## config.mk

```make
export PLATFORM = asap7
export DESIGN_NAME = wb_byte_cmd_master_flat
export DESIGN_NICKNAME = d
export VERILOG_FILES = /design/src/rtl/wb_byte_cmd_master_if.sv /design/src/rtl/wb_byte_cmd_master.sv /design/src/flat_wrapper.sv
export SDC_FILE = /design/constraint.sdc
export NUM_CORES = 1
export LEC_CHECK = 0
export BUFFER_PORTS_ARGS = -buffer_cell BUFx2_ASAP7_75t_R
export CORE_ASPECT_RATIO = 0.8
export CORE_MARGIN = 2.5
export CORE_UTILIZATION = 40
export CORNER = TC
export DETAILED_ROUTE_END_ITERATION = 8
export SLEW_MARGIN = 10
export SYNTH_ARGS = -nofsm -noshare
export SYNTH_HDL_FRONTEND = slang
export SYNTH_SLANG_ARGS = --single-unit
```

## constraint.sdc

```tcl
# times in ps, capacitances in fF
create_clock -name clk -period 630 [get_ports clk]
set_clock_uncertainty 5 [all_clocks]
set_input_delay 63 -clock clk [delete_from_list [all_inputs] [get_ports clk]]
set_output_delay 63 -clock clk [all_outputs]
set_load 1 [all_outputs]
```

## src/rtl/wb_byte_cmd_master_if.sv

```systemverilog
// rtl/wb_byte_cmd_master_if.sv - command/response stream and Wishbone bus bundle for wb_byte_cmd_master
//
// Purpose: groups the byte-stream command channel, the byte-stream response
// channel, the Wishbone initiator signals and the status flags into one bundle.
// Ports (signal view):
//   cmd_data_i[7:0], cmd_valid_i, cmd_ready_o     command byte stream into the master
//   rsp_data_o[7:0], rsp_valid_o, rsp_ready_i     response byte stream out of the master
//   wb_adr_o[15:0], wb_dat_o[7:0], wb_dat_i[7:0]  Wishbone address / write data / read data
//   wb_cyc_o, wb_stb_o, wb_we_o, wb_ack_i         Wishbone control
//   busy_o, timeout_o                             status flags
// Modports: master (the design), slave (host, bus and status observer side).

interface wb_byte_cmd_master_if;
    logic [7:0]  cmd_data_i;
    logic        cmd_valid_i;
    logic        cmd_ready_o;
    logic [7:0]  rsp_data_o;
    logic        rsp_valid_o;
    logic        rsp_ready_i;
    logic [15:0] wb_adr_o;
    logic [7:0]  wb_dat_o;
    logic [7:0]  wb_dat_i;
    logic        wb_cyc_o;
    logic        wb_stb_o;
    logic        wb_we_o;
    logic        wb_ack_i;
    logic        busy_o;
    logic        timeout_o;

    modport master (
        input  cmd_data_i, cmd_valid_i, rsp_ready_i, wb_dat_i, wb_ack_i,
        output cmd_ready_o, rsp_data_o, rsp_valid_o, wb_adr_o, wb_dat_o,
        output wb_cyc_o, wb_stb_o, wb_we_o, busy_o, timeout_o
    );

    modport slave (
        output cmd_data_i, cmd_valid_i, rsp_ready_i, wb_dat_i, wb_ack_i,
        input  cmd_ready_o, rsp_data_o, rsp_valid_o, wb_adr_o, wb_dat_o,
        input  wb_cyc_o, wb_stb_o, wb_we_o, busy_o, timeout_o
    );
endinterface

```

## src/rtl/wb_byte_cmd_master.sv

```systemverilog
// rtl/wb_byte_cmd_master.sv - byte-stream command to single-cycle Wishbone master with bus watchdog
//
// Purpose: accepts 0x57 hi lo data (write) and 0x52 hi lo (read) commands,
// runs one Wishbone cycle, returns a status byte (06 ack, 15 timeout,
// 3F unknown opcode) followed by a read data byte for reads.
// Ports:
//   clk   system clock
//   rst   asynchronous active-high reset
//   bus   wb_byte_cmd_master_if.master (command/response streams, Wishbone, busy/timeout)
// Parameter: TIMEOUT_CYCLES - BUS cycles without ack before the cycle is aborted (1..65535).

module wb_byte_cmd_master #(
    parameter int TIMEOUT_CYCLES = 255
) (
    input  logic                    clk,
    input  logic                    rst,
    wb_byte_cmd_master_if.master    bus
);
    localparam logic [7:0]  OP_WRITE = 8'h57;
    localparam logic [7:0]  OP_READ  = 8'h52;
    localparam logic [7:0]  ST_ACK   = 8'h06;
    localparam logic [7:0]  ST_TMO   = 8'h15;
    localparam logic [7:0]  ST_BADOP = 8'h3F;
    localparam logic [15:0] TO_LAST  = 16'(TIMEOUT_CYCLES - 1);

    typedef enum logic [2:0] {
        IDLE, ADDR_HI, ADDR_LO, DATA, BUS, RSP_STATUS, RSP_DATA
    } state_t;

    state_t      state_q, state_d;
    logic        we_q, we_d;         // command direction latched from the opcode
    logic        rd_q, rd_d;         // a read opcode was received: send a data byte after status
    logic [15:0] adr_q, adr_d;
    logic [7:0]  dat_q, dat_d;
    logic        cyc_q, cyc_d;       // drives both cyc and stb
    logic        wb_we_q, wb_we_d;
    logic [15:0] cnt_q, cnt_d;
    logic [7:0]  rd_data_q, rd_data_d;
    logic [7:0]  rsp_data_q, rsp_data_d;
    logic        rsp_valid_q, rsp_valid_d;
    logic        timeout_q, timeout_d;
    logic        cmd_ready;
    logic        cmd_fire;
    logic        go_bus;

    // Ready is held low while rst is asserted even though state is already IDLE.
    assign cmd_ready = !rst && (state_q == IDLE || state_q == ADDR_HI ||
                                state_q == ADDR_LO || state_q == DATA);
    assign cmd_fire  = bus.cmd_valid_i && cmd_ready;

    always_comb begin
        state_d     = state_q;
        we_d        = we_q;
        rd_d        = rd_q;
        adr_d       = adr_q;
        dat_d       = dat_q;
        cyc_d       = cyc_q;
        wb_we_d     = wb_we_q;
        cnt_d       = cnt_q;
        rd_data_d   = rd_data_q;
        rsp_data_d  = rsp_data_q;
        rsp_valid_d = rsp_valid_q;
        timeout_d   = 1'b0;
        go_bus      = 1'b0;

        case (state_q)
            IDLE: if (cmd_fire) begin
                if (bus.cmd_data_i == OP_WRITE) begin
                    we_d    = 1'b1;
                    rd_d    = 1'b0;
                    state_d = ADDR_HI;
                end else if (bus.cmd_data_i == OP_READ) begin
                    we_d    = 1'b0;
                    rd_d    = 1'b1;
                    state_d = ADDR_HI;
                end else begin
                    rd_d        = 1'b0;
                    rsp_data_d  = ST_BADOP;
                    rsp_valid_d = 1'b1;
                    state_d     = RSP_STATUS;
                end
            end
            ADDR_HI: if (cmd_fire) begin
                adr_d[15:8] = bus.cmd_data_i;
                state_d     = ADDR_LO;
            end
            ADDR_LO: if (cmd_fire) begin
                adr_d[7:0] = bus.cmd_data_i;
                if (we_q) state_d = DATA;
                else      go_bus  = 1'b1;
            end
            DATA: if (cmd_fire) begin
                dat_d  = bus.cmd_data_i;
                go_bus = 1'b1;
            end
            BUS: begin
                cnt_d = cnt_q + 16'd1;
                // Ack has priority over the watchdog in the same cycle.
                if (bus.wb_ack_i) begin
                    cyc_d       = 1'b0;
                    wb_we_d     = 1'b0;
                    if (!we_q) rd_data_d = bus.wb_dat_i;
                    rsp_data_d  = ST_ACK;
                    rsp_valid_d = 1'b1;
                    state_d     = RSP_STATUS;
                end else if (cnt_q == TO_LAST) begin
                    cyc_d       = 1'b0;
                    wb_we_d     = 1'b0;
                    rd_data_d   = 8'h00;
                    rsp_data_d  = ST_TMO;
                    rsp_valid_d = 1'b1;
                    timeout_d   = 1'b1;
                    state_d     = RSP_STATUS;
                end
            end
            RSP_STATUS: if (rsp_valid_q && bus.rsp_ready_i) begin
                if (rd_q) begin
                    rsp_data_d = rd_data_q;
                    state_d    = RSP_DATA;
                end else begin
                    rsp_valid_d = 1'b0;
                    state_d     = IDLE;
                end
            end
            RSP_DATA: if (rsp_valid_q && bus.rsp_ready_i) begin
                rsp_valid_d = 1'b0;
                state_d     = IDLE;
            end
            default: state_d = IDLE;
        endcase

        // Bus entry: strobe asserted from the first BUS cycle, watchdog cleared.
        if (go_bus) begin
            cyc_d   = 1'b1;
            wb_we_d = we_q;
            cnt_d   = 16'd0;
            state_d = BUS;
        end
    end

    always_ff @(posedge clk or posedge rst) begin
        if (rst) begin
            state_q     <= IDLE;
            we_q        <= 1'b0;
            rd_q        <= 1'b0;
            adr_q       <= 16'd0;
            dat_q       <= 8'd0;
            cyc_q       <= 1'b0;
            wb_we_q     <= 1'b0;
            cnt_q       <= 16'd0;
            rd_data_q   <= 8'd0;
            rsp_data_q  <= 8'd0;
            rsp_valid_q <= 1'b0;
            timeout_q   <= 1'b0;
        end else begin
            state_q     <= state_d;
            we_q        <= we_d;
            rd_q        <= rd_d;
            adr_q       <= adr_d;
            dat_q       <= dat_d;
            cyc_q       <= cyc_d;
            wb_we_q     <= wb_we_d;
            cnt_q       <= cnt_d;
            rd_data_q   <= rd_data_d;
            rsp_data_q  <= rsp_data_d;
            rsp_valid_q <= rsp_valid_d;
            timeout_q   <= timeout_d;
        end
    end

    assign bus.cmd_ready_o = cmd_ready;
    assign bus.busy_o      = (state_q != IDLE);
    assign bus.rsp_data_o  = rsp_data_q;
    assign bus.rsp_valid_o = rsp_valid_q;
    assign bus.wb_adr_o    = adr_q;
    assign bus.wb_dat_o    = dat_q;
    assign bus.wb_cyc_o    = cyc_q;
    assign bus.wb_stb_o    = cyc_q;
    assign bus.wb_we_o     = wb_we_q;
    assign bus.timeout_o   = timeout_q;
endmodule

```

## src/flat_wrapper.sv

```systemverilog
// flat-port wrapper written by rule: the top's interface ports become plain ports
module wb_byte_cmd_master_flat 
#(
    parameter int TIMEOUT_CYCLES = 255
)
  (clk, rst, bus_cmd_data_i, bus_cmd_valid_i, bus_rsp_ready_i, bus_wb_dat_i, bus_wb_ack_i, bus_cmd_ready_o, bus_rsp_data_o, bus_rsp_valid_o, bus_wb_adr_o, bus_wb_dat_o, bus_wb_cyc_o, bus_wb_stb_o, bus_wb_we_o, bus_busy_o, bus_timeout_o);
  wb_byte_cmd_master_if bus_i ();
  input  logic clk;
  input  logic rst;
  input wire logic [$bits(bus_i.cmd_data_i)-1:0] bus_cmd_data_i;
  input wire logic [$bits(bus_i.cmd_valid_i)-1:0] bus_cmd_valid_i;
  input wire logic [$bits(bus_i.rsp_ready_i)-1:0] bus_rsp_ready_i;
  input wire logic [$bits(bus_i.wb_dat_i)-1:0] bus_wb_dat_i;
  input wire logic [$bits(bus_i.wb_ack_i)-1:0] bus_wb_ack_i;
  output wire logic [$bits(bus_i.cmd_ready_o)-1:0] bus_cmd_ready_o;
  output wire logic [$bits(bus_i.rsp_data_o)-1:0] bus_rsp_data_o;
  output wire logic [$bits(bus_i.rsp_valid_o)-1:0] bus_rsp_valid_o;
  output wire logic [$bits(bus_i.wb_adr_o)-1:0] bus_wb_adr_o;
  output wire logic [$bits(bus_i.wb_dat_o)-1:0] bus_wb_dat_o;
  output wire logic [$bits(bus_i.wb_cyc_o)-1:0] bus_wb_cyc_o;
  output wire logic [$bits(bus_i.wb_stb_o)-1:0] bus_wb_stb_o;
  output wire logic [$bits(bus_i.wb_we_o)-1:0] bus_wb_we_o;
  output wire logic [$bits(bus_i.busy_o)-1:0] bus_busy_o;
  output wire logic [$bits(bus_i.timeout_o)-1:0] bus_timeout_o;
  assign bus_i.cmd_data_i = bus_cmd_data_i;
  assign bus_i.cmd_valid_i = bus_cmd_valid_i;
  assign bus_i.rsp_ready_i = bus_rsp_ready_i;
  assign bus_i.wb_dat_i = bus_wb_dat_i;
  assign bus_i.wb_ack_i = bus_wb_ack_i;
  assign bus_cmd_ready_o = bus_i.cmd_ready_o;
  assign bus_rsp_data_o = bus_i.rsp_data_o;
  assign bus_rsp_valid_o = bus_i.rsp_valid_o;
  assign bus_wb_adr_o = bus_i.wb_adr_o;
  assign bus_wb_dat_o = bus_i.wb_dat_o;
  assign bus_wb_cyc_o = bus_i.wb_cyc_o;
  assign bus_wb_stb_o = bus_i.wb_stb_o;
  assign bus_wb_we_o = bus_i.wb_we_o;
  assign bus_busy_o = bus_i.busy_o;
  assign bus_timeout_o = bus_i.timeout_o;
  wb_byte_cmd_master #(.TIMEOUT_CYCLES(TIMEOUT_CYCLES)) u_core (.clk(clk), .rst(rst), .bus(bus_i));
endmodule
```

==> reports/results.tsv, run 1 <==
stage	metric	value	unit
synthesis	synth_cell_types	27	
clock_network	post_cts_resized	0	
power_and_ir_drop	p_leak	38.7	nW
detailed_routing	antenna_left	0	
detailed_routing	wl_per_cell	1.91	µm
power_and_ir_drop	ir_worst_vdd	0.00185	V
power_and_ir_drop	seq_power_share	39.9	%
worst_setup_path	critPathLaunch	u_core.state_q[1]	
power_and_ir_drop	power.density	9020	mW/mm²
power_and_ir_drop	power_frac_clock	18.1	%
cells_and_area	layout.nets	481	
sta	slew_headroom	37.8	%
hold_path	hold_class	in -> reg	
sta	hold_viol_final	0	
cells_and_area	fin_util	50.6	%
job	cap_viol_max_count	0	
sta	layout_min_cycle_time	426	ps
worst_setup_path	reg2reg_from	u_core.state_q[1]	
detailed_routing	wirelength	1020	µm
placed_design	port_buffers	59	
hold_path	hp-start	bus_wb_dat_i[1]	
die	std_cell_rows	35	
power_and_ir_drop	p_int	341	µW
synthesis	yosysSeqAreaShare	50.8	%
synthesis	synth_comb_area_leader	simple AND/OR/NAND/NOR gates	
clock_network	cts_buffers	9	
sta	finalSetupViolations	0	
synthesis	yosysWarnings	1	
clock_network	htreeDepth	3	
synthesis	synth_fa_ha_area_share	0	%
die	start_util	41.9	%
cells_and_area	fillCellCount	653	
synthesis	synthXorXnorAreaFrac	1.98	%
clock_network	cts_tree	done	
cells_and_area	final_cell_mix	DFFASRHQNx1, TIEHIx1, BUFx2	
die	die_w	17.3	µm
power_and_ir_drop	p_sw	187	µW
detailed_routing	drtIter0Drc	69	
power_and_ir_drop	p_comb_share	42.0	%
die	core_area	116	µm²
clock_network	hold_buffers	0	
worst_setup_path	crit_type	reg -> reg	
placed_design	dp_slack	211	ps
global_routing	grt_pass1_wl	1660	µm
detailed_routing	dr_total_vias	3387	
sta	slew_viol_final	0	
sta	fin_ws	204	ps
sta	tightest_slew	199	ps
worst_setup_path	worst_ep_required_time	669	ps
die	io_pins	60	
worst_setup_path	crit_fanout	13	
worst_setup_path	end_kind	flop	
placed_design	dpl_cell_area	56.7	µm²
global_routing	overflow	0	
synthesis	syn_area	48.5	µm²
power_and_ir_drop	power_switching_share	35.4	%
placed_design	dpl.hpwl	763	µm
sta	rsz0062_at_grt	false	
synthesis	synthSimpleGateAreaFrac	20.4	%
global_routing	first_global_vias	3160	
cells_and_area	fin_area	58.7	µm²
worst_setup_path	cp-start-kind	flop	
die	dieArea	257	µm²
global_routing	gr-usage-all-layers	4.96	%
sta	post-route-period-util	67.6	%
synthesis	ys_ff_latch	65	
clock_network	clkTransAtPathRegs	21	ps
die	die_h	14.8	µm
detailed_routing	via_per_inst	6.33	
clock_network	postCtsSetupBuffers	0	
detailed_routing	drc	0	
clock_network	cts_sinks	65	
worst_setup_path	cp.arrival	465	ps
sta	fin_tns_setup	0	ps
detailed_routing	dr.pass1.iters	4	
synthesis	synth_cells	339	
clock_network	clockRootBuffer	BUFx4	
global_routing	grt_max_degree	67	
sta	fmax	2350	MHz
clock_network	clk_path_buf_depth	2	
synthesis	syn_area_per_cell	0.143	µm²
cells_and_area	area_growth_syn_to_layout	21.0	%
placed_design	gp_congestion	0.554	
run_status	status	complete, no violations	
synthesis	synth_compound_area_share	19.2	%
clock_network	clk_latency	61	ps
cells_and_area	n_antenna_cell	0	
cells_and_area	drive_above_1_share	29.2	%
## cells in the mapped netlist
cell type / number / area, µm²
AO32x1: 3 / 0.350
BUFx2: 14 / 1.02
AO22x1: 8 / 1.05
OR3x1: 11 / 0.962
AO31x2: 1 / 0.233
TIEHIx1: 1 / 0.0437
AND2x2: 11 / 0.962
OAI21x1: 9 / 1.05
INVx1: 60 / 2.62
OR5x1: 5 / 0.583
AND2x4: 1 / 0.146
NOR3x1: 1 / 0.160
NAND2x1: 34 / 2.97
OA21x2: 29 / 2.96
XOR2x2: 6 / 0.962
AND4x1: 4 / 0.408
AOI21x1: 11 / 1.28
AND3x1: 23 / 2.01
AND5x1: 1 / 0.117
AOI211x1: 1 / 0.175
AO21x1: 17 / 1.49
DFFASRHQNx1: 65 / 24.6
NOR2x1: 6 / 0.525
OR4x1: 5 / 0.510
OA211x2: 5 / 0.583
OR2x2: 6 / 0.525
AO221x1: 1 / 0.146
## worst paths after layout
check	to	slack (ps)	cells after the start
max	u_core.cnt_q[15]	204	6
min	u_core.rd_data_q[1]	16	2
max reg2reg	u_core.cnt_q[15]	204	6
min reg2reg	u_core.bus.rsp_data_o[5]	52	1
max in group asynchronous	u_core.bus.wb_dat_o[0]	515	3
min in group asynchronous	u_core.rd_data_q[0]	57	3
## power by group through the flow
stage                     clock (mW)  sequential (mW)  combinational [mW]
after floorplan                    0            0.203               0.181
after global placement             0            0.214               0.224
after detailed placement           0            0.215               0.225
after CTS                     0.0976            0.211               0.226
after global routing           0.103            0.215               0.237
final                         0.0958            0.211               0.222
## per-stage QoR
step | cells | hold slack, ps | power (mW)
after CTS | 535 | 14.6 | 0.535
after global routing | 535 | 11.8 | 0.554
after floorplan | 403 | 50.1 | 0.384
final | 535 | 16.2 | 0.529
after global placement | 519 | 52.5 | 0.438
after detailed placement | 519 | 53.5 | 0.439
## critical path, cell delays in order, from the launching register on
cell         delay [ps]
DFFASRHQNx1         104
NAND2x1              49
OR5x1                69
OR5x1                67
OR5x1                57
XOR2x2               38
AND2x4               18
## final cells by class
class | count | area, µm² | area share, %
Tap cell | 70 | 2.04 | 3.48
Clock inverter | 1 | 0.0729 | 0.124
Inverter | 60 | 2.64 | 4.50
Sequential cell | 65 | 24.6 | 42.0
Multi-Input combinational cell | 199 | 20.2 | 34.4
Tie cell | 65 | 2.84 | 4.85
Timing Repair Buffer | 60 | 4.39 | 7.48
Clock buffer | 15 | 1.87 | 3.18
## cell families (layout without fill, tap and decap cells)
kind of cell,after synthesis,after routing
AO/OA/AOI/OAI,85,85
XOR/XNOR,6,6
buffers and inverters,74,136
flip-flops,65,65
other,1,65
AND/OR/NAND/NOR,108,108
## flip-flops by register name, summed over array words and instances, names as in the netlist
| signal | cells |
|---|---|
| u_core.bus.wb_adr_o | 16 |
| u_core.bus.wb_dat_o | 8 |
| u_core.we_q | 1 |
| u_core.bus.rsp_data_o | 8 |
| u_core.bus.wb_we_o | 1 |
| u_core.bus.rsp_valid_o | 1 |
| u_core.rd_q | 1 |
| u_core.cnt_q | 16 |
| u_core.rd_data_q | 8 |
| u_core.state_q | 3 |
| u_core.bus.wb_cyc_o | 1 |
| u_core.bus.timeout_o | 1 |
## routing by layer
metal | global-route usage (%) | vias up | wire, µm
M7 | 0 | - | 0
M6 | 0 | 0 | 0
M5 | 2.59 | 0 | 70
M4 | 1.79 | 56 | 85
M3 | 9.04 | 176 | 475
M2 | 11.0 | 1854 | 392
M1 | - | 1301 | -
Power figures use the tool's default switching activity.
==> run 2: changes to the inputs <==
- clock period: 630 -> 400 ps (I/O delays scaled with it)
==> reports/results.tsv, run 2 (synthesized netlist as in run 1, its figures left out) <==
stage	metric	value	unit
power_and_ir_drop	power.density	13900	mW/mm²
worst_setup_path	critPathTopFamily	simple AND/OR/NAND/NOR gates	
sta	fmax	2650	MHz
die	die_h	14.8	µm
clock_network	post_cts_resized	0	
worst_setup_path	worstPathBufferInverterCount	0	
global_routing	overflow	0	
sta	timing.hold.ws	4.76	ps
cells_and_area	drive_above_1_share	32.6	%
worst_setup_path	cp.arrival	417	ps
sta	layout_min_cycle_time	377	ps
sta	hold_viol_final	0	
die	core_area	116	µm²
power_and_ir_drop	ir_worst_vdd	0.00294	V
worst_setup_path	path_cells	OR4x1 -> OR5x1 -> OR5x1 -> OR5x1 -> XOR2x2 -> AND2x4	
worst_setup_path	critical-path-slowest-cell	DFFASRHQNx1	
worst_setup_path	crit_fanout	5	
cells_and_area	final_cell_mix	BUFx2, DFFASRHQNx1, TIEHIx1	
placed_design	gp_congestion	0.545	
clock_network	cts_buffers	9	
placed_design	dpl.hpwl	789	µm
cells_and_area	seq_area	24.6	µm²
clock_network	cts_tree	done	
clock_network	cts_sinks	65	
die	die_w	17.3	µm
worst_setup_path	reg2reg_from	u_core.cnt_q[5]	
sta	post-route-period-util	94.2	%
clock_network	clk_latency	62	ps
die	std_cell_rows	35	
cells_and_area	layout.nets	505	
worst_setup_path	end_kind	flop	
detailed_routing	dr_wl_m3	505	µm
sta	rsz0062_at_grt	false	
placed_design	port_buffers	59	
worst_setup_path	worst_ep_required_time	440	ps
global_routing	grt_max_degree	67	
detailed_routing	antenna_left	0	
clock_network	hold_buffers	13	
worst_setup_path	cp-start-kind	flop	
worst_setup_path	slowest_delay	72	ps
sta	slew_viol_final	0	
cells_and_area	fillCellCount	635	
clock_network	clk_path_buf_depth	2	
detailed_routing	dr.pass1.iters	3	
hold_path	hold_class	in -> reg	
cells_and_area	multi_input_area	20.2	µm²
detailed_routing	drtIter0Drc	84	
worst_setup_path	rr_endpoint	u_core.cnt_q[15]	
worst_setup_path	critPathLaunch	u_core.cnt_q[5]	
cells_and_area	n_antenna_cell	0	
job	cap_viol_max_count	0	
power_and_ir_drop	p_leak	40.7	nW
cells_and_area	final_common_cell	BUFx2	
worst_setup_path	worst-path-stages	6	
clock_network	htreeDepth	3	
clock_network	clockRootBuffer	BUFx4	
sta	fin_tns_setup	0	ps
clock_network	postCtsSetupBuffers	0	
detailed_routing	drc	0	
sta	slew_headroom	36.9	%
worst_setup_path	crit_type	reg -> reg	
global_routing	grt_pass1_wl	1680	µm
run_status	status	complete, no violations	
cells_and_area	area_growth_syn_to_layout	24.4	%
detailed_routing	dr_wl_m4	88	µm
worst_setup_path	rr_worst_depth	6	
die	dieArea	257	µm²
worst_setup_path	endpoint	u_core.cnt_q[15]	
detailed_routing	wl_per_cell	1.88	µm
detailed_routing	wirelength	1050	µm
sta	finalSetupViolations	0	
sta	tightest_slew	202	ps
die	start_util	41.9	%
worst_setup_path	reg2reg_slack	23	ps
clock_network	clkTransAtPathRegs	21	ps
detailed_routing	via_per_inst	6.37	
global_routing	first_global_vias	3228	
detailed_routing	dr_total_vias	3556	
worst_setup_path	crit_path_frequent_cell	OR5x1	
global_routing	gr-usage-all-layers	4.99	%
detailed_routing	m2Wirelength	397	µm
die	io_pins	60	
run 2: changes by cell type in the layout (fill, tap and decap cells not counted), sizes merged:
cell	previous run	this run
BUF	75	98
run 2: routing by layer:
metal	track usage, %	vias to the layer above	share of wire (%)
M4	2.00	53	8.4
M6	0	0	0
M5	2.19	0	5.6
M2	10.9	1966	38
M3	9.37	189	48
M7	0	-	0
M1	-	1348	-
run 2: worst min-delay path by stage:
| stage | startpoint | depth (start not counted) | slack (ps) | end |
|---|---|---|---|---|
| floorplan | bus_wb_dat_i[0] | 1 | 44 | u_core.rd_data_q[0] |
| global placement | u_core.bus.wb_cyc_o | 1 | 53 | u_core.bus.wb_cyc_o |
| detailed placement | u_core.bus.wb_cyc_o | 1 | 52 | u_core.bus.wb_cyc_o |
| CTS | bus_cmd_data_i[0] | 2 | 1 | u_core.bus.wb_adr_o[0] |
| global route | bus_cmd_data_i[5] | 2 | 3 | u_core.bus.wb_adr_o[13] |
| finish | bus_cmd_data_i[5] | 2 | 5 | u_core.bus.wb_adr_o[13] |
run 2: metrics by stage:
| stage | util (%) | instances | worst slack (ps) | instance area [µm²] | power, mW |
|---|---|---|---|---|---|
| 5_1_grt | 52.1 | 558 | 15.6 | 60.3 | 0.878 |
| 2_1_floorplan | - | 403 | 27.1 | 51.3 | 0.604 |
| 3_5_place_dp | 49.6 | 528 | 28.7 | 57.5 | 0.706 |
| 6_report | 52.1 | 558 | 23.2 | 60.3 | 0.841 |
| 4_1_cts | 52.0 | 556 | 24.1 | 60.2 | 0.848 |
| 3_3_place_gp | 49.6 | 528 | 32.5 | 57.5 | 0.703 |
run 2: cell type report:
| type | instances | area share, % |
|---|---|---|
| clock buffer | 14 | 2.73 |
| clock inverter | 1 | 0.145 |
| inverter | 60 | 4.37 |
| multi-input combinational | 199 | 33.4 |
| sequential | 65 | 40.8 |
| tap | 70 | 3.38 |
| tie | 65 | 4.71 |
| timing repair buffer | 84 | 10.4 |
run 2: power by group:
part	leakage, nW	switching [mW]	internal, mW	total (mW)
clock	2.17	0.0667	0.0755	0.142
combinational	27.4	0.187	0.191	0.378
sequential	11.2	0.0472	0.274	0.321
